The PDK used here is IHP SG13G2 with a modified .lib file: the timing, capacitance and power values were changed, while the .lef, .gds and wire RC files are unchanged. All results below are for the modified .lib, and differ from what the original PDK gives.

[src/rtl/irrigation_pkg.sv]
`default_nettype none
// +------------------------------------------------------------------+
// | irrigation_pkg: phase/mode encodings shared by the irrigation     |
// | sequencer, its phase timer and the front end.                     |
// | Revision: 1.0                                                     |
// +------------------------------------------------------------------+
package irrigation_pkg;

  localparam logic [2:0] IDLE     = 3'd0;
  localparam logic [2:0] FILL     = 3'd1;
  localparam logic [2:0] SPRINKLE = 3'd2;
  localparam logic [2:0] DRIP     = 3'd3;
  localparam logic [2:0] CLEAN    = 3'd4;
  localparam logic [2:0] FAULT    = 3'd5;

  localparam logic [1:0] MODE_NONE = 2'b00;
  localparam logic [1:0] MODE_SPR  = 2'b01;
  localparam logic [1:0] MODE_DRIP = 2'b10;
  localparam logic [1:0] MODE_BOTH = 2'b11;

  typedef enum logic [2:0] {
    ST_IDLE     = IDLE,
    ST_FILL     = FILL,
    ST_SPRINKLE = SPRINKLE,
    ST_DRIP     = DRIP,
    ST_CLEAN    = CLEAN,
    ST_FAULT    = FAULT
  } state_e;

  // A zero duration would make a phase unreachable-by-tick; treat it as one tick.
  function automatic int eff_ticks(input int t);
    return (t == 0) ? 1 : t;
  endfunction

endpackage
`default_nettype wire

[src/rtl/irrigation_scheduler_phase_timer.sv]
`default_nettype none
// +------------------------------------------------------------------+
// | phase_timer: CNT_W-bit down-counter, load wins over tick; flags   |
// | time_over on a tick that finds the counter at zero.               |
// | Revision: 1.0                                                     |
// +------------------------------------------------------------------+
module phase_timer #(
  parameter int CNT_W = 8
) (
  input  logic             clock,
  input  logic             reset_n,
  input  logic             load,
  input  logic [CNT_W-1:0] load_val,
  input  logic             tick,
  output logic             time_over
);

  localparam logic [CNT_W-1:0] c_one = CNT_W'(1);

  logic [CNT_W-1:0] r_count_q;
  logic [CNT_W-1:0] w_count_d;
  logic             w_zero;

  // Counter holds at zero so an expired phase with no reload stays expired.
  always_comb begin
    w_zero    = (r_count_q == '0);
    w_count_d = r_count_q;
    if (load) begin
      w_count_d = load_val;
    end else if (tick && !w_zero) begin
      w_count_d = r_count_q - c_one;
    end
  end

  always_ff @(posedge clock or negedge reset_n) begin
    if (!reset_n) begin
      r_count_q <= '0;
    end else begin
      r_count_q <= w_count_d;
    end
  end

  assign time_over = tick & w_zero;

endmodule
`default_nettype wire

[src/rtl/irrigation_scheduler.sv]
`default_nettype none
// +------------------------------------------------------------------+
// | irrigation_scheduler: FILL -> SPRINKLE/DRIP -> CLEAN sequencer    |
// | with valve decode, abort handling and tank-low fault.             |
// | Revision: 1.0                                                     |
// +------------------------------------------------------------------+
module irrigation_scheduler
  import irrigation_pkg::*;
#(
  parameter int CNT_W      = 8,
  parameter int T_FILL     = 20,
  parameter int T_SPRINKLE = 30,
  parameter int T_DRIP     = 60,
  parameter int T_CLEAN    = 10
) (
  input  logic       clock,
  input  logic       reset_n,
  input  logic       tick,
  input  logic       req_valid,
  input  logic [1:0] req_mode,
  output logic       req_ready,
  input  logic       abort,
  input  logic       level_low,
  input  logic       fault_clr,
  output logic [2:0] phase,
  output logic       valve_fill,
  output logic       valve_sprinkler,
  output logic       valve_drip,
  output logic       valve_drain,
  output logic       busy,
  output logic       cycle_done,
  output logic       fault
);

  localparam logic [CNT_W-1:0] c_load_fill  = CNT_W'(eff_ticks(T_FILL) - 1);
  localparam logic [CNT_W-1:0] c_load_spr   = CNT_W'(eff_ticks(T_SPRINKLE) - 1);
  localparam logic [CNT_W-1:0] c_load_drip  = CNT_W'(eff_ticks(T_DRIP) - 1);
  localparam logic [CNT_W-1:0] c_load_clean = CNT_W'(eff_ticks(T_CLEAN) - 1);

  state_e           r_state_q;
  state_e           w_state_d;
  logic [1:0]       r_mode_q;
  logic [1:0]       w_mode_d;
  logic             r_cycle_done_q;
  logic             w_cycle_done_d;
  logic             w_load;
  logic [CNT_W-1:0] w_load_val;
  logic             w_tick_act;
  logic             w_time_over;

  // The timebase only advances the timer while a timed phase is running.
  assign w_tick_act = tick & ((r_state_q == ST_FILL) || (r_state_q == ST_SPRINKLE) ||
                              (r_state_q == ST_DRIP) || (r_state_q == ST_CLEAN));

  phase_timer #(
    .CNT_W (CNT_W)
  ) u_phase_timer (
    .clock     (clock),
    .reset_n   (reset_n),
    .load      (w_load),
    .load_val  (w_load_val),
    .tick      (w_tick_act),
    .time_over (w_time_over)
  );

  always_comb begin
    w_state_d      = r_state_q;
    w_mode_d       = r_mode_q;
    w_cycle_done_d = 1'b0;
    w_load         = 1'b0;
    w_load_val     = '0;
    case (r_state_q)
      ST_IDLE: begin
        if (req_valid && (req_mode != MODE_NONE)) begin
          w_mode_d   = req_mode;
          w_state_d  = ST_FILL;
          w_load     = 1'b1;
          w_load_val = c_load_fill;
        end
      end
      ST_FILL: begin
        if (abort) begin
          w_state_d  = ST_CLEAN;
          w_load     = 1'b1;
          w_load_val = c_load_clean;
        end else if (w_time_over) begin
          w_load = 1'b1;
          if (r_mode_q == MODE_DRIP) begin
            w_state_d  = ST_DRIP;
            w_load_val = c_load_drip;
          end else begin
            w_state_d  = ST_SPRINKLE;
            w_load_val = c_load_spr;
          end
        end
      end
      ST_SPRINKLE: begin
        if (level_low) begin
          w_state_d = ST_FAULT;
        end else if (abort) begin
          w_state_d  = ST_CLEAN;
          w_load     = 1'b1;
          w_load_val = c_load_clean;
        end else if (w_time_over) begin
          w_load = 1'b1;
          if (r_mode_q == MODE_BOTH) begin
            w_state_d  = ST_DRIP;
            w_load_val = c_load_drip;
          end else begin
            w_state_d  = ST_CLEAN;
            w_load_val = c_load_clean;
          end
        end
      end
      ST_DRIP: begin
        if (level_low) begin
          w_state_d = ST_FAULT;
        end else if (abort || w_time_over) begin
          w_state_d  = ST_CLEAN;
          w_load     = 1'b1;
          w_load_val = c_load_clean;
        end
      end
      ST_CLEAN: begin
        if (w_time_over) begin
          w_state_d      = ST_IDLE;
          w_cycle_done_d = 1'b1;
        end
      end
      ST_FAULT: begin
        if (fault_clr && !level_low) begin
          w_state_d = ST_IDLE;
        end
      end
      default: begin
        w_state_d = ST_IDLE;
      end
    endcase
  end

  always_ff @(posedge clock or negedge reset_n) begin
    if (!reset_n) begin
      r_state_q      <= ST_IDLE;
      r_mode_q       <= MODE_NONE;
      r_cycle_done_q <= 1'b0;
    end else begin
      r_state_q      <= w_state_d;
      r_mode_q       <= w_mode_d;
      r_cycle_done_q <= w_cycle_done_d;
    end
  end

  // Valves are a pure decode of the state register, so reset closes them at once.
  always_comb begin
    valve_fill      = 1'b0;
    valve_sprinkler = 1'b0;
    valve_drip      = 1'b0;
    valve_drain     = 1'b0;
    case (r_state_q)
      ST_FILL:     valve_fill      = 1'b1;
      ST_SPRINKLE: valve_sprinkler = 1'b1;
      ST_DRIP:     valve_drip      = 1'b1;
      ST_CLEAN:    valve_drain     = 1'b1;
      default:     ;
    endcase
  end

  assign phase      = r_state_q;
  assign req_ready  = (r_state_q == ST_IDLE);
  assign busy       = (r_state_q != ST_IDLE);
  assign fault      = (r_state_q == ST_FAULT);
  assign cycle_done = r_cycle_done_q;

endmodule
`default_nettype wire

[config.mk]
export PLATFORM = ihp-sg13g2
export DESIGN_NAME = irrigation_scheduler
export DESIGN_NICKNAME = d
export VERILOG_FILES = /design/src/rtl/irrigation_pkg.sv /design/src/rtl/irrigation_scheduler_phase_timer.sv /design/src/rtl/irrigation_scheduler.sv
export SDC_FILE = /design/constraint.sdc
export NUM_CORES = 1
export LEC_CHECK = 0
export ABC_AREA = 1
export BUFFER_PORTS_ARGS = -buffer_cell sg13g2_buf_1
export CAP_MARGIN = 20
export CORE_MARGIN = 24
export CORE_UTILIZATION = 40
export CTS_CLUSTER_SIZE = 8
export DETAILED_ROUTE_END_ITERATION = 7
export GPL_ROUTABILITY_DRIVEN = 0
export LIB_FILES = /design/modified/sg13g2_stdcell_typ_1p20V_25C.lib
export PLACE_DENSITY_LB_ADDON = 0.05
export SYNTH_ARGS = -nofsm -noshare
export SYNTH_HDL_FRONTEND = slang
export SYNTH_SLANG_ARGS = --single-unit
[constraint.sdc]
create_clock -name clock -period 1.05 [get_ports clock]
set_clock_uncertainty 0.05 [all_clocks]
set_input_delay 0.1575 -clock clock [delete_from_list [all_inputs] [get_ports clock]]
set_output_delay 0.1575 -clock clock [all_outputs]
set_load 0.01 [all_outputs]
[ihp-sg13g2_excerpts/config.mk]
# From ihp-sg13g2/config.mk (excerpt)
# A value set with ?= is a default, which the design's own settings replace.
export DONT_USE_CELLS += \
sg13g2_lgcp_1 \
sg13g2_sighold \
sg13g2_slgcp_1 \
sg13g2_dfrbp_2
export IO_PLACER_V ?= Metal2
export IO_PLACER_H ?= Metal3
export CORE_MARGIN ?= 17.5
export PLACE_DENSITY ?= 0.65
export MIN_ROUTING_LAYER    ?= Metal2
export MAX_ROUTING_LAYER    ?= Metal5
[ihp-sg13g2_excerpts/tech.lef]
# From ihp-sg13g2/lef/sg13g2_tech.lef (excerpt)
LAYER Metal1
  TYPE ROUTING ;
  DIRECTION HORIZONTAL ;
  PITCH 0.42 ;
  WIDTH 0.16 ;
END Metal1
LAYER Metal2
  TYPE ROUTING ;
  DIRECTION VERTICAL ;
  PITCH 0.48 ;
  WIDTH 0.20 ;
END Metal2
LAYER Metal3
  TYPE ROUTING ;
  DIRECTION HORIZONTAL ;
  PITCH 0.42 ;
  WIDTH 0.20 ;
END Metal3
LAYER Metal4
  TYPE ROUTING ;
  DIRECTION VERTICAL ;
  PITCH 0.48 ;
  WIDTH 0.20 ;
END Metal4
LAYER Metal5
  TYPE ROUTING ;
  DIRECTION HORIZONTAL ;
  PITCH 0.42 ;
  WIDTH 0.20 ;
END Metal5
# From ihp-sg13g2/lef/sg13g2_stdcell.lef (excerpt)
SITE CoreSite
  CLASS CORE ;
  SIZE 0.48 BY 3.78 ;
END CoreSite
[ihp-sg13g2_excerpts/setRC.tcl]
# From ihp-sg13g2/setRC.tcl (excerpt)
# kohm/um and pF/um, for estimates until the routed wires are extracted.
set_layer_rc -layer Metal2 -resistance 2.53519E-03 -capacitance 1.69121E-04
set_layer_rc -layer Metal3 -resistance 1.54329E-03 -capacitance 1.82832E-04
set_layer_rc -layer Metal4 -resistance 6.31424E-04 -capacitance 1.66454E-04
set_layer_rc -layer Metal5 -resistance 6.84051E-04 -capacitance 8.57431E-05
set_wire_rc -signal -resistance 2.07259E-03 -capacitance 1.73072E-04
set_wire_rc -clock -resistance 2.48603E-03 -capacitance 1.44812E-04
[ihp-sg13g2_excerpts/modified/cells.lib]
/* modified .lib (not the original values) */
/* An excerpt, not the whole library; the values are the modified ones that the flow read. It holds,
   for a selection of cell families, the type with the most total area after synthesis of run 1.
   Some cells of the worst setup path after layout of run 1 are included. Some of that path's arcs
   have their delay table, with only the index points near the path's slews and loads. Further
   tables are examples, with their first few index points only. Everything else is left out. */
/* /design/modified/sg13g2_stdcell_typ_1p20V_25C.lib (modified) */
library (sg13g2_stdcell_typ_1p20V_25C) {
  delay_model : table_lookup;
  capacitive_load_unit (1,pf);
  leakage_power_unit : "1pW";
  time_unit : "1ns";
  voltage_unit : "1V";
  nom_voltage : 1.2;
  power_lut_template (POWER_7x7ds1) {
    variable_1 : input_transition_time;
    variable_2 : total_output_net_capacitance;
  }
  lu_table_template (TIMING_DELAY_7x7ds1) {
    variable_1 : input_net_transition;
    variable_2 : total_output_net_capacitance;
  }
  power_lut_template (passive_POWER_7x1ds1) {
    variable_1 : input_transition_time;
  }
  cell (sg13g2_a21oi_1) {
    area : 9.072;
    cell_leakage_power : 139.662;
    pin (Y) {
      direction : "output";
      function : "!((A1*A2)+B1)";
      max_capacitance : 0.3;
      timing () {
        related_pin : "A1";
        timing_sense : negative_unate;
        timing_type : combinational;
        cell_rise (TIMING_DELAY_7x7ds1) {
          index_1 ("0.0186, 0.0966, 0.174");
          index_2 ("0.001, 0.0234");
          values ( \
            "0.0356518, 0.135814", \
            "0.0552123, 0.160483", \
            "0.0659198, 0.181224" \
          );
        }
      }
      internal_power () {
        related_pin : "B1";
        rise_power (POWER_7x7ds1) {
          index_1 ("0.0186, 0.0966, 0.174");
          index_2 ("0.001, 0.0234");
          values ( \
            "0.00167563, 0.00200996", \
            "0.00163122, 0.00182401", \
            "0.00174628, 0.00176681" \
          );
        }
      }
    }
    pin (A1) {
      direction : "input";
      capacitance : 0.00301392;
      rise_capacitance : 0.00298592;
      fall_capacitance : 0.00304192;
    }
    pin (A2) {
      direction : "input";
      capacitance : 0.00304949;
      rise_capacitance : 0.00309582;
      fall_capacitance : 0.00300316;
    }
    pin (B1) {
      direction : "input";
      capacitance : 0.00287829;
      rise_capacitance : 0.0029488;
      fall_capacitance : 0.00280779;
    }
  }
  cell (sg13g2_buf_1) {
    area : 7.2576;
    pin (X) {
      direction : "output";
      function : "A";
      max_capacitance : 0.3;
      timing () {
        related_pin : "A";
        timing_sense : positive_unate;
        timing_type : combinational;
        cell_fall (TIMING_DELAY_7x7ds1) {
          index_1 ("0.0186, 0.0966");
          index_2 ("0.001, 0.0234");
          values ( \
            "0.0590221, 0.120838", \
            "0.0957391, 0.159192" \
          );
        }
      }
    }
    pin (A) {
      direction : "input";
      capacitance : 0.00248973;
      rise_capacitance : 0.002522;
      fall_capacitance : 0.00245746;
    }
  }
  cell (sg13g2_dfrbpq_1) {
    area : 48.9888;
    cell_leakage_power : 699.407;
    pin (Q) {
      direction : "output";
      function : "IQ";
      max_capacitance : 0.3;
    }
    pin (CLK) {
      direction : "input";
      capacitance : 0.00265889;
      rise_capacitance : 0.00285058;
      fall_capacitance : 0.00243526;
      internal_power () {
        rise_power (passive_POWER_7x1ds1) {
          index_1 ("0.0186, 0.0966");
          values ( \
            "0.0104945, 0.0101275" \
          );
        }
      }
    }
    pin (D) {
      direction : "input";
      capacitance : 0.00136284;
      rise_capacitance : 0.00135315;
      fall_capacitance : 0.00137253;
    }
    pin (RESET_B) {
      direction : "input";
      capacitance : 0.00488319;
      rise_capacitance : 0.00489273;
      fall_capacitance : 0.00487524;
    }
    ff (IQ,IQN) {
      clear : "RESET_B'";
      clocked_on : "CLK";
      next_state : "D";
    }
  }
  cell (sg13g2_dfrbpq_2) {
    area : 50.8032;
    pin (Q) {
      direction : "output";
      function : "IQ";
      max_capacitance : 0.6;
      timing () {
        related_pin : "CLK";
        timing_sense : non_unate;
        timing_type : rising_edge;
        cell_fall (TIMING_DELAY_7x7ds1) {
          index_1 ("0.0186, 0.0966, 0.174");
          index_2 ("0.001, 0.0468, 0.078");
          values ( \
            "0.145113, 0.199377, 0.229878", \
            "0.177805, 0.232006, 0.262541", \
            "0.199829, 0.254026, 0.284564" \
          );
        }
      }
    }
    pin (CLK) {
      direction : "input";
      capacitance : 0.0026679;
      rise_capacitance : 0.00285991;
      fall_capacitance : 0.00244388;
    }
    pin (D) {
      direction : "input";
      capacitance : 0.00136635;
      rise_capacitance : 0.0013568;
      fall_capacitance : 0.00137591;
    }
    pin (RESET_B) {
      direction : "input";
      capacitance : 0.00492549;
      rise_capacitance : 0.00493544;
      fall_capacitance : 0.00491721;
    }
    ff (IQ,IQN) {
      clear : "RESET_B'";
      clocked_on : "CLK";
      next_state : "D";
    }
  }
  cell (sg13g2_inv_1) {
    area : 5.4432;
    cell_leakage_power : 71.1936;
    pin (Y) {
      direction : "output";
      function : "!(A)";
      max_capacitance : 0.3;
      internal_power () {
        related_pin : "A";
        rise_power (POWER_7x7ds1) {
          index_1 ("0.0186, 0.0966, 0.174");
          index_2 ("0.001, 0.0234");
          values ( \
            "0.00113878, 0.0014644", \
            "0.00113844, 0.00128314", \
            "0.00127605, 0.00124136" \
          );
        }
      }
    }
    pin (A) {
      direction : "input";
      capacitance : 0.0026954;
      rise_capacitance : 0.00274405;
      fall_capacitance : 0.00264677;
    }
  }
  cell (sg13g2_inv_2) {
    area : 7.2576;
    pin (Y) {
      direction : "output";
      function : "!(A)";
      max_capacitance : 0.6;
      timing () {
        related_pin : "A";
        timing_sense : negative_unate;
        timing_type : combinational;
        cell_fall (TIMING_DELAY_7x7ds1) {
          index_1 ("0.0186, 0.0966, 0.174");
          index_2 ("0.001, 0.0468");
          values ( \
            "0.0164377, 0.0680836", \
            "0.0325072, 0.111387", \
            "0.0408141, 0.14363" \
          );
        }
      }
    }
    pin (A) {
      direction : "input";
      capacitance : 0.00533439;
      rise_capacitance : 0.00542982;
      fall_capacitance : 0.00523895;
    }
  }
  cell (sg13g2_nand2_1) {
    area : 7.2576;
    cell_leakage_power : 126.743;
    pin (Y) {
      direction : "output";
      function : "!(A*B)";
      max_capacitance : 0.3;
      timing () {
        related_pin : "A";
        timing_sense : negative_unate;
        timing_type : combinational;
        cell_rise (TIMING_DELAY_7x7ds1) {
          index_1 ("0.0186, 0.0966");
          index_2 ("0.001, 0.0234");
          values ( \
            "0.0313508, 0.119867", \
            "0.0603137, 0.178728" \
          );
        }
      }
    }
    pin (A) {
      direction : "input";
      capacitance : 0.00308795;
      rise_capacitance : 0.00313257;
      fall_capacitance : 0.00304332;
    }
    pin (B) {
      direction : "input";
      capacitance : 0.00318659;
      rise_capacitance : 0.00331275;
      fall_capacitance : 0.00306041;
    }
  }
  cell (sg13g2_nor2_1) {
    area : 7.2576;
    cell_leakage_power : 72.1434;
    pin (Y) {
      direction : "output";
      function : "!(A+B)";
      max_capacitance : 0.3;
    }
    pin (A) {
      direction : "input";
      capacitance : 0.00304068;
      rise_capacitance : 0.00301218;
      fall_capacitance : 0.00306918;
    }
    pin (B) {
      direction : "input";
      capacitance : 0.00291906;
      rise_capacitance : 0.00299277;
      fall_capacitance : 0.00284534;
    }
  }
  cell (sg13g2_nor3_2) {
    area : 16.3296;
    pin (Y) {
      direction : "output";
      function : "!(A+B+C)";
      max_capacitance : 0.6;
      timing () {
        related_pin : "B";
        timing_sense : negative_unate;
        timing_type : combinational;
        cell_rise (TIMING_DELAY_7x7ds1) {
          index_1 ("0.0186, 0.0966, 0.174");
          index_2 ("0.001, 0.0468");
          values ( \
            "0.0543459, 0.226292", \
            "0.0749646, 0.25073", \
            "0.0871962, 0.272727" \
          );
        }
      }
    }
    pin (A) {
      direction : "input";
      capacitance : 0.00575969;
      rise_capacitance : 0.00569391;
      fall_capacitance : 0.00582547;
    }
    pin (B) {
      direction : "input";
      capacitance : 0.0057518;
      rise_capacitance : 0.00575015;
      fall_capacitance : 0.00575344;
    }
    pin (C) {
      direction : "input";
      capacitance : 0.00557185;
      rise_capacitance : 0.00574315;
      fall_capacitance : 0.00540054;
    }
  }
  cell (sg13g2_xor2_1) {
    area : 14.5152;
    cell_leakage_power : 240.262;
    pin (X) {
      direction : "output";
      function : "(A^B)";
      max_capacitance : 0.3;
      timing () {
        related_pin : "A";
        timing_sense : non_unate;
        timing_type : combinational;
        cell_rise (TIMING_DELAY_7x7ds1) {
          index_1 ("0.0186, 0.0966");
          index_2 ("0.001, 0.0234, 0.039");
          values ( \
            "0.0540281, 0.175414, 0.25855", \
            "0.0803524, 0.205866, 0.289273" \
          );
        }
      }
    }
    pin (A) {
      direction : "input";
      capacitance : 0.00603253;
      rise_capacitance : 0.00610433;
      fall_capacitance : 0.00596072;
    }
    pin (B) {
      direction : "input";
      capacitance : 0.00539239;
      rise_capacitance : 0.00547761;
      fall_capacitance : 0.00530717;
    }
  }
}
Results with the modified .lib:
# Word level (Yosys, flattened, before mapping)
# Cells that the tools add are included.
dict set report op_classes {
  bitwise 2
  n_addsub 1
  n_mux 38
  n_reduce_logical 16
  eq_ne 13
}
# operator n
set op_table {}
lappend op_table {{$mux 6} 7}
lappend op_table {{$mux 3} 11}
lappend op_table {{$pmux 6 s4} 1}
lappend op_table {{$pmux 3 s6} 1}
lappend op_table {{$mux 8} 2}
lappend op_table {{$mux 1} 12}
lappend op_table {{$logic_not 8->1} 1}
lappend op_table {{$mux 4} 2}
lappend op_table {{$sub 8x1->8 const B} 1}
lappend op_table {{$eq 3x2->1 const B} 2}
lappend op_table {{$eq 3x3->1 const B} 2}
lappend op_table {{$reduce_and 6->1} 1}
lappend op_table {{$mux 5} 1}
lappend op_table {{$eq 2x2->1 const B} 2}
lappend op_table {{$logic_or 1x1->1} 4}
lappend op_table {{$ne 2x1->1 const B} 2}
lappend op_table {{$ne 4x4->1 const B} 1}
lappend op_table {{$pmux 1 s4} 1}
lappend op_table {{$reduce_bool 2->1} 2}
lappend op_table {{$eq 3x1->1 const B} 1}
lappend op_table {{$logic_and 1x1->1} 3}
lappend op_table {{$logic_not 3->1} 1}
lappend op_table {{$ne 3x2->1 const B} 1}
lappend op_table {{$ne 3x3->1 const B} 1}
lappend op_table {{other kinds (5)} 7}
dict set report totals {
  output_inout_bits 11
  reg_bits 14
  elab_cells 74
  input_bits 9
}

# Longest topological paths before layout
# Gate-level depths: netlist of run 1.
dict set report depth {
  word_depth 11
  mapped_depth 12
  mapped_depth_nobuf 12
}

# By module
# A second synthesis of run 1 with hierarchy kept.
dict set report unflattened {
  cells_unflattened 161
  hier_area_um2 1932.3
}
# module area_each_um2 n_inst cells_each
set by_module_without_submodules {}
lappend by_module_without_submodules {phase_timer 992.4 1 78}
lappend by_module_without_submodules {irrigation_scheduler 939.8 1 83}

# Worst setup path before layout of run 1
# OpenSTA, ideal clock, no wires.
dict set report synth_timing {
  kind {reg2reg}
  from {register r_state_q[0] (netlist: phase[0])}
  to {register u_phase_timer.r_count_q[1]}
  required_ns 0.897
  arrival_time_ns 0.875
  setup_ns 0.103
  period_less_slack_ns 1.027
  slack_ns 0.023
  stages_incl_launch_ff 9
  path_cell_list {dfrbpq_1 -> inv_1 -> nor3_1 -> nor2b_1 -> a21oi_1 -> nor2_2 -> nor2_1 -> nor2b_1 -> a21oi_2}
}
dict set report synth_between {
  elab_chain_len 11
  elab_cells_between_ends 26
  cone_classes {4 x eq/ne; 13 x mux; 2 x bitwise; 7 x reduce/logical}
}
# element line_no
set synth_lines {}
lappend synth_lines {{from (decl)} irrigation_scheduler.sv:40} ;# state_e r_state_q;
lappend synth_lines {{from (signal assigned)} irrigation_scheduler.sv:147} ;# r_state_q <= w_state_d;
lappend synth_lines {{$eq 3x1->1 or $eq 3x2->1 (tied branches)} {irrigation_scheduler.sv:52, irrigation_scheduler.sv:72}}
lappend synth_lines {{$logic_or 1x1->1 (2 in series)} irrigation_scheduler.sv:52} ;# assign w_tick_act = tick & ((r_state_q == ST_FILL) || (r_state_q == ST_SPRINKLE) ||
lappend synth_lines {{$logic_or 1x1->1} irrigation_scheduler.sv:53} ;# (r_state_q == ST_DRIP) || (r_state_q == ST_CLEAN));
lappend synth_lines {{$and 1x1->1} irrigation_scheduler.sv:52}
lappend synth_lines {{$and 1x1->1} irrigation_scheduler_phase_timer.sv:43} ;# assign time_over = tick & w_zero;
lappend synth_lines {{$mux 6, or another cell as far along} irrigation_scheduler.sv:104} ;# end else if (w_time_over) begin
lappend synth_lines {{$mux 6, or another cell as far along} irrigation_scheduler.sv:100} ;# end else if (abort) begin
lappend synth_lines {{$mux 6, or another cell as far along} irrigation_scheduler.sv:98} ;# if (level_low) begin
lappend synth_lines {{$pmux 6 s4 or $pmux 1 s4 (tied branches)} irrigation_scheduler.sv:72} ;# case (r_state_q)
lappend synth_lines {{$mux 8 or $reduce_bool 2->1 (tied branches)} n/a}
lappend synth_lines {{to (signal assigned)} irrigation_scheduler_phase_timer.sv:39} ;# r_count_q <= w_count_d;
lappend synth_lines {{to (decl)} irrigation_scheduler_phase_timer.sv:20} ;# logic [CNT_W-1:0] r_count_q;
# Several ways; a longest one is shown, not always the timed one.
# A chain may end at the register's enable or synchronous reset.

# Final worst setup path of run 1
dict set report layout_timing {
  from {register u_phase_timer.r_count_q[0]}
  to {register u_phase_timer.r_count_q[4]}
}
dict set report layout_between {
  elab_chain_len 7
  elab_cells_between_ends 21
  cone_classes {1 x add/sub; 14 x mux; 1 x bitwise; 5 x reduce/logical}
}
# element line_no
set layout_lines {}
lappend layout_lines {{$logic_not 8->1} irrigation_scheduler_phase_timer.sv:26} ;# w_zero = (r_count_q == '0);
lappend layout_lines {{$and 1x1->1} irrigation_scheduler_phase_timer.sv:43}
lappend layout_lines {{$mux 6, or another cell as far along} irrigation_scheduler.sv:104}
lappend layout_lines {{$mux 6, or another cell as far along} irrigation_scheduler.sv:100}
lappend layout_lines {{$mux 6, or another cell as far along} irrigation_scheduler.sv:98}
lappend layout_lines {{$pmux 6 s4 or $pmux 1 s4 (tied branches)} irrigation_scheduler.sv:72}
lappend layout_lines {{$mux 8 or $reduce_bool 2->1 (tied branches)} n/a}
# Several ways; a longest one is shown, not always the timed one. The select of a mux whose other input is x is not followed.

# Cells and area after synthesis of run 1, for the excerpt's cell types
# cell_type n total_area_um2
set synth_cell_usage {}
lappend synth_cell_usage {dfrbpq_1 14 685.8}
lappend synth_cell_usage {a21oi_1 21 190.5}
lappend synth_cell_usage {inv_1 25 136.1}
lappend synth_cell_usage {nor2_1 18 130.6}
lappend synth_cell_usage {inv_2 8 58.1}
lappend synth_cell_usage {nor3_2 3 49.0}
lappend synth_cell_usage {xor2_1 3 43.5}
lappend synth_cell_usage {nand2_1 2 14.5}
lappend synth_cell_usage {{other types (10)} 38 422.8}
lappend synth_cell_usage {total 132 1730.9}

# Slew, load and delay along the final worst setup path of run 1
# Loads are pin plus wire capacitance. Wire resistance can move a delay away from a plain table lookup.
dict set report layout_path_start {
  kind {reg2reg}
  launch_clk_at_ns 0.1962
}
# cell_type pins edge_in_out wire_delay_in_ns in_slew_ns load_pF arc_delay_ns
set layout_path_arcs {}
lappend layout_path_arcs {dfrbpq_2 CLK->Q rise->fall 0.0000 0.0829 0.0108 0.1836}
lappend layout_path_arcs {nor2_2 A->Y fall->rise 0.0002 0.0262 0.0098 0.0574}
lappend layout_path_arcs {inv_2 A->Y rise->fall 0.0001 0.0489 0.0092 0.0338}
lappend layout_path_arcs {nor4_2 D->Y fall->rise 0.0001 0.0232 0.0098 0.0984}
lappend layout_path_arcs {inv_2 A->Y rise->fall 0.0001 0.1182 0.0109 0.0533}
lappend layout_path_arcs {nor4_2 D->Y fall->rise 0.0001 0.0362 0.0169 0.1377}
lappend layout_path_arcs {nor2_2 B->Y rise->fall 0.0001 0.1634 0.0173 0.0774}
lappend layout_path_arcs {buf_1 A->X fall->fall 0.0002 0.0541 0.0072 0.0931}
lappend layout_path_arcs {nor3_2 B->Y fall->rise 0.0001 0.0362 0.0170 0.1193}
lappend layout_path_arcs {inv_2 A->Y rise->fall 0.0001 0.1187 0.0191 0.0686}
lappend layout_path_arcs {a21oi_1 A1->Y fall->rise 0.0002 0.0497 0.0025 0.0502}
dict set report layout_path_end {
  arrival_time_ns 1.1701
  required_ns 1.1010
  slack_ns -0.0691
}

Results with the modified .lib:
==> metrics.cfg, run 1 <==
[cells_and_area]
area_delta_synth_final_pct = 41.40
fin_area_um2 = 2448
drive_above_1_share_pct = 30.30
diodes = 0
nNetsFinal = 209

[synth]
yosys-top-cells-area = dfrbpq_1 40%, a21oi_1 11%, inv_1 7.9%
ys_ff_latch = 14
synth.top_cell.area_share_pct = 39.62
syn_avg_cell_area_um2 = 13.11
seq_area_frac_synth_pct = 39.62
synthDistinctLibCells = 18
post-synth-top-count-cell = inv_1
netlist_area_um2 = 1731
synth_cells = 132
synth_common_cells = 25 x inv_1, 21 x a21oi_1, 18 x nor2_1
synth_area_leader_cell = dfrbpq_1
syn-num-nets = 141
synth_ff_type = dfrbpq_1
synth_warnings = 1

[power]
p_per_area_nw_per_um2 = 1270
power.switching_mw = 1.118
leakagePower_nw = 156.0
power_mw = 3.110
share_comb_of_total_power_pct = 57.7
power_frac_seq_pct = 36.0
peakVddDrop_uv = 7739
p_int_mw = 1.992
swShare_pct = 35.95
p_clk_share_pct = 6.3

[critical_path]
cp.arrival_ns = 1.17
reg2reg_slack_ns = -0.07
crit_top_cell = inv_2
cp-start-kind = flip-flop
slowest_delay_ns = 0.18
worst_setup_path_end_kind = flip-flop
path_max_fanout = 5
crit_chain = nor2_2, inv_2, nor4_2, inv_2, nor4_2, nor2_2, buf_1, nor3_2, inv_2, a21oi_1
crit_type = reg2reg
crit_buf_inv = 4
rr_worst_depth = 10
path_depth = 10
crit_required_ns = 1.10
cp_top_family = simple AND/OR/NAND/NOR gates
critPathSlowestCell = dfrbpq_2

[floorplanning]
fp.dieH_um = 113.8
taps = 0
initial_core_util_pct = 43.52
die_x_um = 113.8
row_count = 16
core_area_um2 = 3977
dieArea_um2 = 12950
ios = 20

[placement]
hpwl_mm = 3.046
preCtsSetupSlack_ns = -0.05809
numPortBuffers = 19
dpl_cell_area_um2 = 2114

[flow_run]
cap_violations = 0

[outcome]
status = finished, violations left
violations = setup timing

[sta]
fin_ws_ns = -0.06913
period_minus_slack_ns = 1.119
setup_viol = 13
slew_viol_final = 0
fmax_mhz = 893.6
relSlewSlack_pct = 90.79
hold_viol = 0
period_share_pct = 106.6
rsz0062_at_grt = true
finalSetupTns_ns = -0.6013
drv_fanout = 0
worst_pin_slew_ns = 0.2309

[drt]
avgRoutedWirePerCell_um = 21.09
routed_via_density = 5.449
vias = 1079
routed.top_layer = Metal4
drc_errors = 0
wl_metal4_um = 226
drt-metal2-wl_mm = 2.240
wl_metal3_mm = 1.708
antenna_left = 0
drtIter0Drc = 96
first_pass_iters = 4
routed_wl_mm = 4.175

[global_routing]
grt_pass1_vias = 1069
grt_max_degree = 9
grt_overflow = 0
antenna_found_initial = 0
grt_usage_pct = 4.538
grt_pass1_wl_mm = 6.472

[hold_path]
hold_class = in2reg
holdPathStages = 3

[clocking]
cts_tree = done
clockRootBuffer = buf_2
cts_buffers = 3
clockBufferDepth = 2
clk_pin_slew_ns = 0.10
h-tree-depth = 1
clkLatencyLatePin_ns = 0.21
clock_sinks = 14

## layer usage
layer   track usage, %  up-vias
Metal4          0.2239        0
Metal2           12.01      469
Metal5               0        -
Metal1               -      571
Metal3           6.604       39
## sequential cells by signal, indices dropped and copies added (netlist names)
name and cells:
r_mode_q 2, u_phase_timer.r_count_q 8, phase 3, cycle_done 1
## worst paths after layout
| kind | end | startpoint |
|---|---|---|
| hold / removal | r_mode_q[1]$_DFFE_PN0P_ | req_mode[1] |
| setup reg to reg | u_phase_timer.r_count_q[4]$_DFFE_PN0P_ | u_phase_timer.r_count_q[0]$_DFFE_PN0P_ |
| min in group asynchronous | r_mode_q[1]$_DFFE_PN0P_ | reset_n |
| max in group asynchronous | u_phase_timer.r_count_q[6]$_DFFE_PN0P_ | reset_n |
| setup / recovery | u_phase_timer.r_count_q[4]$_DFFE_PN0P_ | u_phase_timer.r_count_q[0]$_DFFE_PN0P_ |
| hold reg to reg | u_phase_timer.r_count_q[7]$_DFFE_PN0P_ | u_phase_timer.r_count_q[7]$_DFFE_PN0P_ |
## worst register-to-register path: stages (launching register included)
cell and delay, ns:
dfrbpq_2 0.18, nor2_2 0.06, inv_2 0.03, nor4_2 0.10
inv_2 0.05, nor4_2 0.14, nor2_2 0.08, buf_1 0.09
nor3_2 0.12, inv_2 0.07, a21oi_1 0.05
## area by class of cell
| type | count | area, um2 |
|---|---|---|
| clock buffer | 3 | 27.22 |
| fill | 223 | 1530 |
| inverter | 33 | 223.2 |
| multi-input combinational | 85 | 909.0 |
| sequential | 14 | 693.1 |
| timing repair buffer | 63 | 595.1 |
## power groups by stage
stage	Combinational [mW]	Sequential [mW]	Clock [mW]
finish	1.79	1.12	0.197
global route	1.98	1.13	0.222
floorplan	0.702	1.13	0
CTS	1.41	1.11	0.205
detailed placement	1.31	1.11	0
global placement	1.31	1.11	0
## per-stage QoR
| step | cells | util [%] | hold slack (ns) |
|---|---|---|---|
| 2_1_floorplan | 132 | - | 0.1769 |
| 3_3_place_gp | 180 | 53.15 | 0.1908 |
| 3_5_place_dp | 180 | 53.15 | 0.1929 |
| 4_1_cts | 188 | 56.11 | 0.04449 |
| 5_1_grt | 198 | 61.54 | 0.05241 |
| 6_report | 198 | 61.54 | 0.04763 |
## cell usage in the layout (no fill, tap or decap)
master and instances:
buf_4 1, a21oi_1 19, a21oi_2 5, buf_1 46
nand2_2 1, inv_4 3, nor2b_2 2, nor3_1 9
a221oi_1 1, buf_8 7, nor4_2 2, nor2_1 16
xnor2_1 2, inv_2 8, dfrbpq_1 10, nand3_1 1
inv_1 21, nor4_1 3, inv_8 1, dfrbpq_2 4
nor2b_1 6, nor3_2 8, xor2_1 3, nor2_2 6
nand2_1 1, buf_2 12
## cells by family after synthesis
family / count (synthesis) / share of synthesized area, %
AO/OA/AOI/OAI: 25 / 14.36
buffers and inverters: 33 / 11.22
XOR/XNOR: 5 / 4.193
flip-flops: 14 / 39.62
AND/OR/NAND/NOR: 55 / 30.61
## timing repair
item	in CTS	in global routing
pin swaps	1	5
hold buffers	0	0
endpoints found under the setup margin	18	20
gates resized for setup	16	27
setup buffers	6	10
Power figures use the tool's default switching activity.
==> inputs of run 2 (changes only) <==
--- a/config.mk
+++ b/config.mk
@@ -18,3 +18,4 @@
 export SYNTH_ARGS = -nofsm -noshare
 export SYNTH_HDL_FRONTEND = slang
 export SYNTH_SLANG_ARGS = --single-unit
+export TNS_END_PERCENT = 50
Results with the modified .lib:
==> metrics.cfg, run 2 (same netlist as run 1, synthesis figures left out) <==
[outcome]
status = finished, violations left
violations = setup timing

[global_routing]
grt_pass1_wl_mm = 6.472
grt_max_degree = 9
antenna_found_initial = 0
grt_overflow = 0
grt_usage_pct = 4.538
grt_pass1_vias = 1071

[floorplanning]
taps = 0
dieArea_um2 = 12950
initial_core_util_pct = 43.52
die_x_um = 113.8
ios = 20
fp.dieH_um = 113.8
core_area_um2 = 3977
row_count = 16

[sta]
relSlewSlack_pct = 90.98
fmax_mhz = 894.0
setup_viol = 12
fin_ws_ns = -0.06861
rsz0062_at_grt = true
slew_viol_final = 0
drv_fanout = 0
hold_viol = 0
worst_pin_slew_ns = 0.2263
period_minus_slack_ns = 1.119
timing.hold.ws_ns = 0.04574
period_share_pct = 106.5

[cells_and_area]
fin_util_pct = 58.49
regMostFlops = u_phase_timer.r_count_q
fin_area_um2 = 2326
final_cell_mix = 42 x buf_1, 23 x inv_1, 19 x a21oi_1
nNetsFinal = 202
area_delta_synth_final_pct = 34.38
drive_above_1_share_pct = 28.80
final_common_cell = buf_1
largest_reg_flops = 8
diodes = 0
fillers = 232

[drt]
avgRoutedWirePerCell_um = 20.99
antenna_left = 0
routed_via_density = 5.414
vias = 1034
drtIter0Drc = 71
drt-metal2-wl_mm = 2.139
routed_wl_mm = 4.010
wl_metal3_mm = 1.664
drc_errors = 0
wl_metal4_um = 206
first_pass_iters = 4

[critical_path]
crit_type = reg2reg
crit_required_ns = 1.10
cp-startpoint = u_phase_timer.r_count_q[0]$_DFFE_PN0P_
critPathSlowestCell = dfrbpq_2
cp.arrival_ns = 1.17
slowest_delay_ns = 0.18
worst_setup_path_end_kind = flip-flop
path_max_fanout = 5
r2r_start = u_phase_timer.r_count_q[0]$_DFFE_PN0P_
crit_top_cell = inv_2
cp-start-kind = flip-flop
crit_chain = nor2_2, inv_2, nor4_2, inv_2, nor4_2, nor2_2, buf_1, nor3_2, inv_2, a21oi_1

[clocking]
clock_sinks = 14
cts_tree = done
h-tree-depth = 1
clkLatencyLatePin_ns = 0.21
clockRootBuffer = buf_2
clk_pin_slew_ns = 0.10
cts_hold_buf = 0
cts_buffers = 3
clockBufferDepth = 2

[power]
peakVddDrop_uv = 7719
p_per_area_nw_per_um2 = 1236
leakagePower_nw = 163.2

[hold_path]
hold_class = in2reg
worstHoldStart = req_mode[1]

[placement]
hpwl_mm = 3.046
dpl_cell_area_um2 = 2114
numPortBuffers = 19

[flow_run]
cap_violations = 0

[run 2: worst max-delay path, delay by kind of cell, from the launching register on]
family	cells	cell delay, ns
and+or+nand+nor	5	0.50
buffers and inverters	4	0.24
DFF	1	0.18
AOI/OAI and AO/OA	1	0.05
[run 2: timing repair]
| item | in CTS | in global routing |
|---|---|---|
| gates resized for setup | 16 | 15 |
| setup endpoints to repair | 18 | 20 |
| pin swaps | 1 | 4 |
| setup buffers | 6 | 3 |
| endpoints found under the hold margin | 0 | 0 |
[run 2: layer usage]
layer | part of all wire (%) | vias up | GRT usage (%)
Metal5 | 0 | - | 0
Metal4 | 5.1 | 0 | 0.2239
Metal3 | 41 | 34 | 6.604
Metal2 | 53 | 445 | 12.01
Metal1 | - | 555 | -
[run 2: area by class of cell]
cell class                      instances  area, um2  share of cell area, %
Multi-Input combinational cell         85      909.0                  39.08
Sequential cell                        14      693.1                  29.80
Timing Repair Buffer                   56      495.3                  21.29
Inverter                               33      201.4                  8.658
Clock buffer                            3      27.22                  1.170
[run 2: where the power goes]
group	total, mW	switching [mW]	internal, mW
Clock	0.199	0.116	0.0823
Sequential	1.12	0.129	0.987
Combinational	1.56	0.809	0.751
Total	2.87	1.05	1.82
[run 2: path summary, 6_finish.rpt]
check	slack, ns	depth (start not counted)	endpoint
worst max-delay path	-0.07	10	u_phase_timer.r_count_q[4]$_DFFE_PN0P_
worst min-delay path	0.05	3	r_mode_q[1]$_DFFE_PN0P_
worst max register to register	-0.07	10	u_phase_timer.r_count_q[4]$_DFFE_PN0P_
worst min register to register	0.21	2	u_phase_timer.r_count_q[7]$_DFFE_PN0P_
max in group asynchronous	0.57	2	u_phase_timer.r_count_q[6]$_DFFE_PN0P_
min in group asynchronous	0.22	1	r_mode_q[1]$_DFFE_PN0P_
[run 2: metrics by stage]
stage | setup TNS (ns) | instances | worst slack [ns] | total power, mW
floorplan | 0 | 132 | 0.02268 | 1.831
global placement | -0.03175 | 180 | -0.01354 | 2.423
detailed placement | -0.3423 | 180 | -0.05809 | 2.419
CTS | -0.4818 | 188 | -0.06659 | 2.728
global route | -1.771 | 191 | -0.1609 | 3.098
finish | -0.5821 | 191 | -0.06861 | 2.874
==> inputs of run 3 (changes only) <==
--- a/config.mk
+++ b/config.mk
@@ -10,12 +10,13 @@
 export CAP_MARGIN = 20
 export CORE_MARGIN = 24
 export CORE_UTILIZATION = 40
-export CTS_CLUSTER_SIZE = 8
+export CTS_CLUSTER_SIZE = 6
 export DETAILED_ROUTE_END_ITERATION = 7
 export GPL_ROUTABILITY_DRIVEN = 0
 export LIB_FILES = /design/modified/sg13g2_stdcell_typ_1p20V_25C.lib
 export PLACE_DENSITY_LB_ADDON = 0.05
 export SYNTH_ARGS = -nofsm -noshare
 export SYNTH_HDL_FRONTEND = slang
+export SYNTH_HIERARCHICAL = 1
 export SYNTH_SLANG_ARGS = --single-unit
 export TNS_END_PERCENT = 50
Results with the modified .lib:
==> metrics.cfg, run 3 <==
[power]
p_per_area_nw_per_um2 = 1140
power_frac_seq_pct = 35.6
share_comb_of_total_power_pct = 57.7
swShare_pct = 37.40
peakVddDrop_uv = 9593
p_int_mw = 1.912
power.switching_mw = 1.143
leakagePower_nw = 174.5
power_mw = 3.055
p_clk_share_pct = 6.7

[cells_and_area]
fillers = 266
nNetsFinal = 249
regMostFlops = u_phase_timer/r_count_q
fin_area_um2 = 2680
area_delta_synth_final_pct = 38.69
final_common_cell = buf_1
largest_reg_flops = 8
diodes = 0
drive_above_1_share_pct = 25.10
final_cell_mix = 60 x buf_1, 33 x nor2_1, 26 x inv_1

[floorplanning]
die_x_um = 117.5
fp.dieH_um = 117.5
core_area_um2 = 4442
ios = 20
initial_core_util_pct = 43.50
dieArea_um2 = 13810
taps = 0
row_count = 17

[hold_path]
hold_class = in2reg

[critical_path]
crit_type = reg2reg
slowest_delay_ns = 0.18
crit_required_ns = 1.10
worst_setup_path_end_kind = flip-flop
critPathSlowestCell = dfrbpq_2
cp-start-kind = flip-flop
crit_chain = nor3_2, nand2_2, nor4_2, and2_1, inv_2, nor2_2, buf_1, inv_2, nor4_2, and2_1, a21oi_1, nor2_1, nor2_1, inv_1
path_max_fanout = 3
cp.arrival_ns = 1.36

[synth]
synth.top_cell.area_share_pct = 35.49
synth_common_cells = 39 x nor2_1, 31 x inv_1, 20 x a21oi_1
ys_ff_latch = 14
post-synth-top-count-cell = nor2_1
synthDistinctLibCells = 23
synth_area_leader_cell = dfrbpq_1
synth_warnings = 4
netlist_area_um2 = 1932
synth_cells = 161
yosys-top-cells-area = dfrbpq_1 35%, nor2_1 15%, a21oi_1 9.4%
seq_area_frac_synth_pct = 35.49
syn_avg_cell_area_um2 = 12.00
synth_ff_type = dfrbpq_1

[drt]
drc_errors = 0
avgRoutedWirePerCell_um = 17.51
vias = 1143
routed_via_density = 4.782
routed_wl_mm = 4.185
drtIter0Drc = 70
antenna_left = 0
first_pass_iters = 4

[sta]
relSlewSlack_pct = 89.93
period_minus_slack_ns = 1.305
rsz0062_at_grt = true
drv_fanout = 0
hold_viol = 0
slew_viol_final = 0
worst_pin_slew_ns = 0.2524
period_share_pct = 124.2
fmax_mhz = 766.6
finalSetupTns_ns = -2.623
fin_ws_ns = -0.2545
setup_viol = 17

[clocking]
clkLatencyLatePin_ns = 0.20
h-tree-depth = 1
cts_tree = done
cts_buffers = 3
clk_pin_slew_ns = 0.10
clock_sinks = 14
clockRootBuffer = buf_2
clockBufferDepth = 2

[global_routing]
grt_pass1_wl_mm = 6.789
grt_usage_pct = 4.232
grt_overflow = 0
antenna_found_initial = 0
grt_pass1_vias = 1205
grt_max_degree = 9

[placement]
dpl_cell_area_um2 = 2446
hpwl_mm = 3.443
numPortBuffers = 19

[flow_run]
cap_violations = 0

[outcome]
status = finished, violations left
violations = setup timing

## run 3: cell count changes after synthesis, moves of 2 or more
| cell | previous run | this run |
|---|---|---|
| buf_1 | 0 | 2 |
| nand2_1 | 2 | 0 |
| nor3_2 | 3 | 5 |
| inv_2 | 8 | 4 |
| inv_1 | 25 | 31 |
| a21oi_2 | 3 | 1 |
| nor2_1 | 18 | 39 |
| inv_4 | 0 | 2 |
| and2_1 | 0 | 8 |
| nor4_1 | 3 | 1 |
| a22oi_1 | 0 | 2 |
| nor2b_1 | 6 | 2 |
## run 3: cell type report
type | instances | area (um2) | area share [%]
timing repair buffer | 76 | 655.0 | 24.44
tie | 2 | 14.52 | 0.5416
inverter | 37 | 232.2 | 8.666
clock buffer | 4 | 34.47 | 1.286
sequential | 14 | 693.1 | 25.86
multi-input combinational | 106 | 1051 | 39.20
## run 3: what timing repair did
item                       4_1_cts  5_1_grt
hold buffers                     0        0
setup endpoints to repair       17       18
pin swaps                       12        0
setup buffers                    9        1
resized for setup               23        7
## run 3: cell families (layout without fill, tap and decap cells)
logic type                after synthesis  count (layout)  share of synthesized area [%]
buffers and inverters                  40             117                          12.58
and+or+nand+nor                        78              78                          36.53
AOI/OAI and AO/OA                      23              23                          11.26
DFF                                    14              14                          35.49
other                                   1               2                         0.3756
xor gates and xnor gates                5               5                          3.756
## run 3: power groups by stage
stage          clock network [mW]  logic (mW)  registers [mW]
2_1_floorplan                   0       0.999            1.13
3_3_place_gp                    0        1.48            1.10
3_5_place_dp                    0        1.50            1.10
4_1_cts                     0.215        1.68            1.09
5_1_grt                     0.234        1.96            1.10
6_report                    0.205        1.76            1.09
## run 3: layer usage
| layer | routed length, um | up-vias | track usage [%] | share of wire (%) |
|---|---|---|---|---|
| Metal3 | 1689 | 21 | 6.682 | 40 |
| Metal4 | 91 | 0 | 0.06734 | 2.2 |
| Metal5 | 0 | - | 0 | 0 |
| Metal2 | 2404 | 456 | 10.64 | 57 |
| Metal1 | - | 666 | - | - |
## run 3: final timing paths
| kind | from | end | slack, ns | depth (start not counted) |
|---|---|---|---|---|
| max in group asynchronous | reset_n | phase[0]$_DFFE_PN0P_ | 0.54 | 2 |
| min | req_mode[1] | r_mode_q[1]$_DFFE_PN0P_ | 0.12 | 4 |
| min in group asynchronous | reset_n | u_phase_timer/r_count_q[5]$_DFFE_PN0P_ | 0.26 | 1 |
| max reg2reg | u_phase_timer/r_count_q[0]$_DFFE_PN0P_ | u_phase_timer/r_count_q[2]$_DFFE_PN0P_ | -0.25 | 14 |
| min reg2reg | r_mode_q[1]$_DFFE_PN0P_ | r_mode_q[1]$_DFFE_PN0P_ | 0.23 | 2 |
| max | u_phase_timer/r_count_q[0]$_DFFE_PN0P_ | u_phase_timer/r_count_q[2]$_DFFE_PN0P_ | -0.25 | 14 |
## run 3: critical path, delay by kind of cell, from the launching register on
kind                   cells  cell delay [ns]
flip-flops                 1             0.18
AND/OR/NAND/NOR            9             0.74
buffers and inverters      4             0.21
AO/OA/AOI/OAI              1             0.02
## run 3: metrics by stage
step | hold slack [ns] | cells | util, % | worst slack [ns]
after floorplan | 0.1919 | 162 | - | -0.2919
after global placement | 0.2104 | 226 | 55.07 | -0.2977
after detailed placement | 0.2041 | 226 | 55.07 | -0.3749
after CTS | 0.1107 | 238 | 59.27 | -0.2365
after global routing | 0.1142 | 239 | 60.34 | -0.3925
final | 0.1173 | 239 | 60.34 | -0.2545
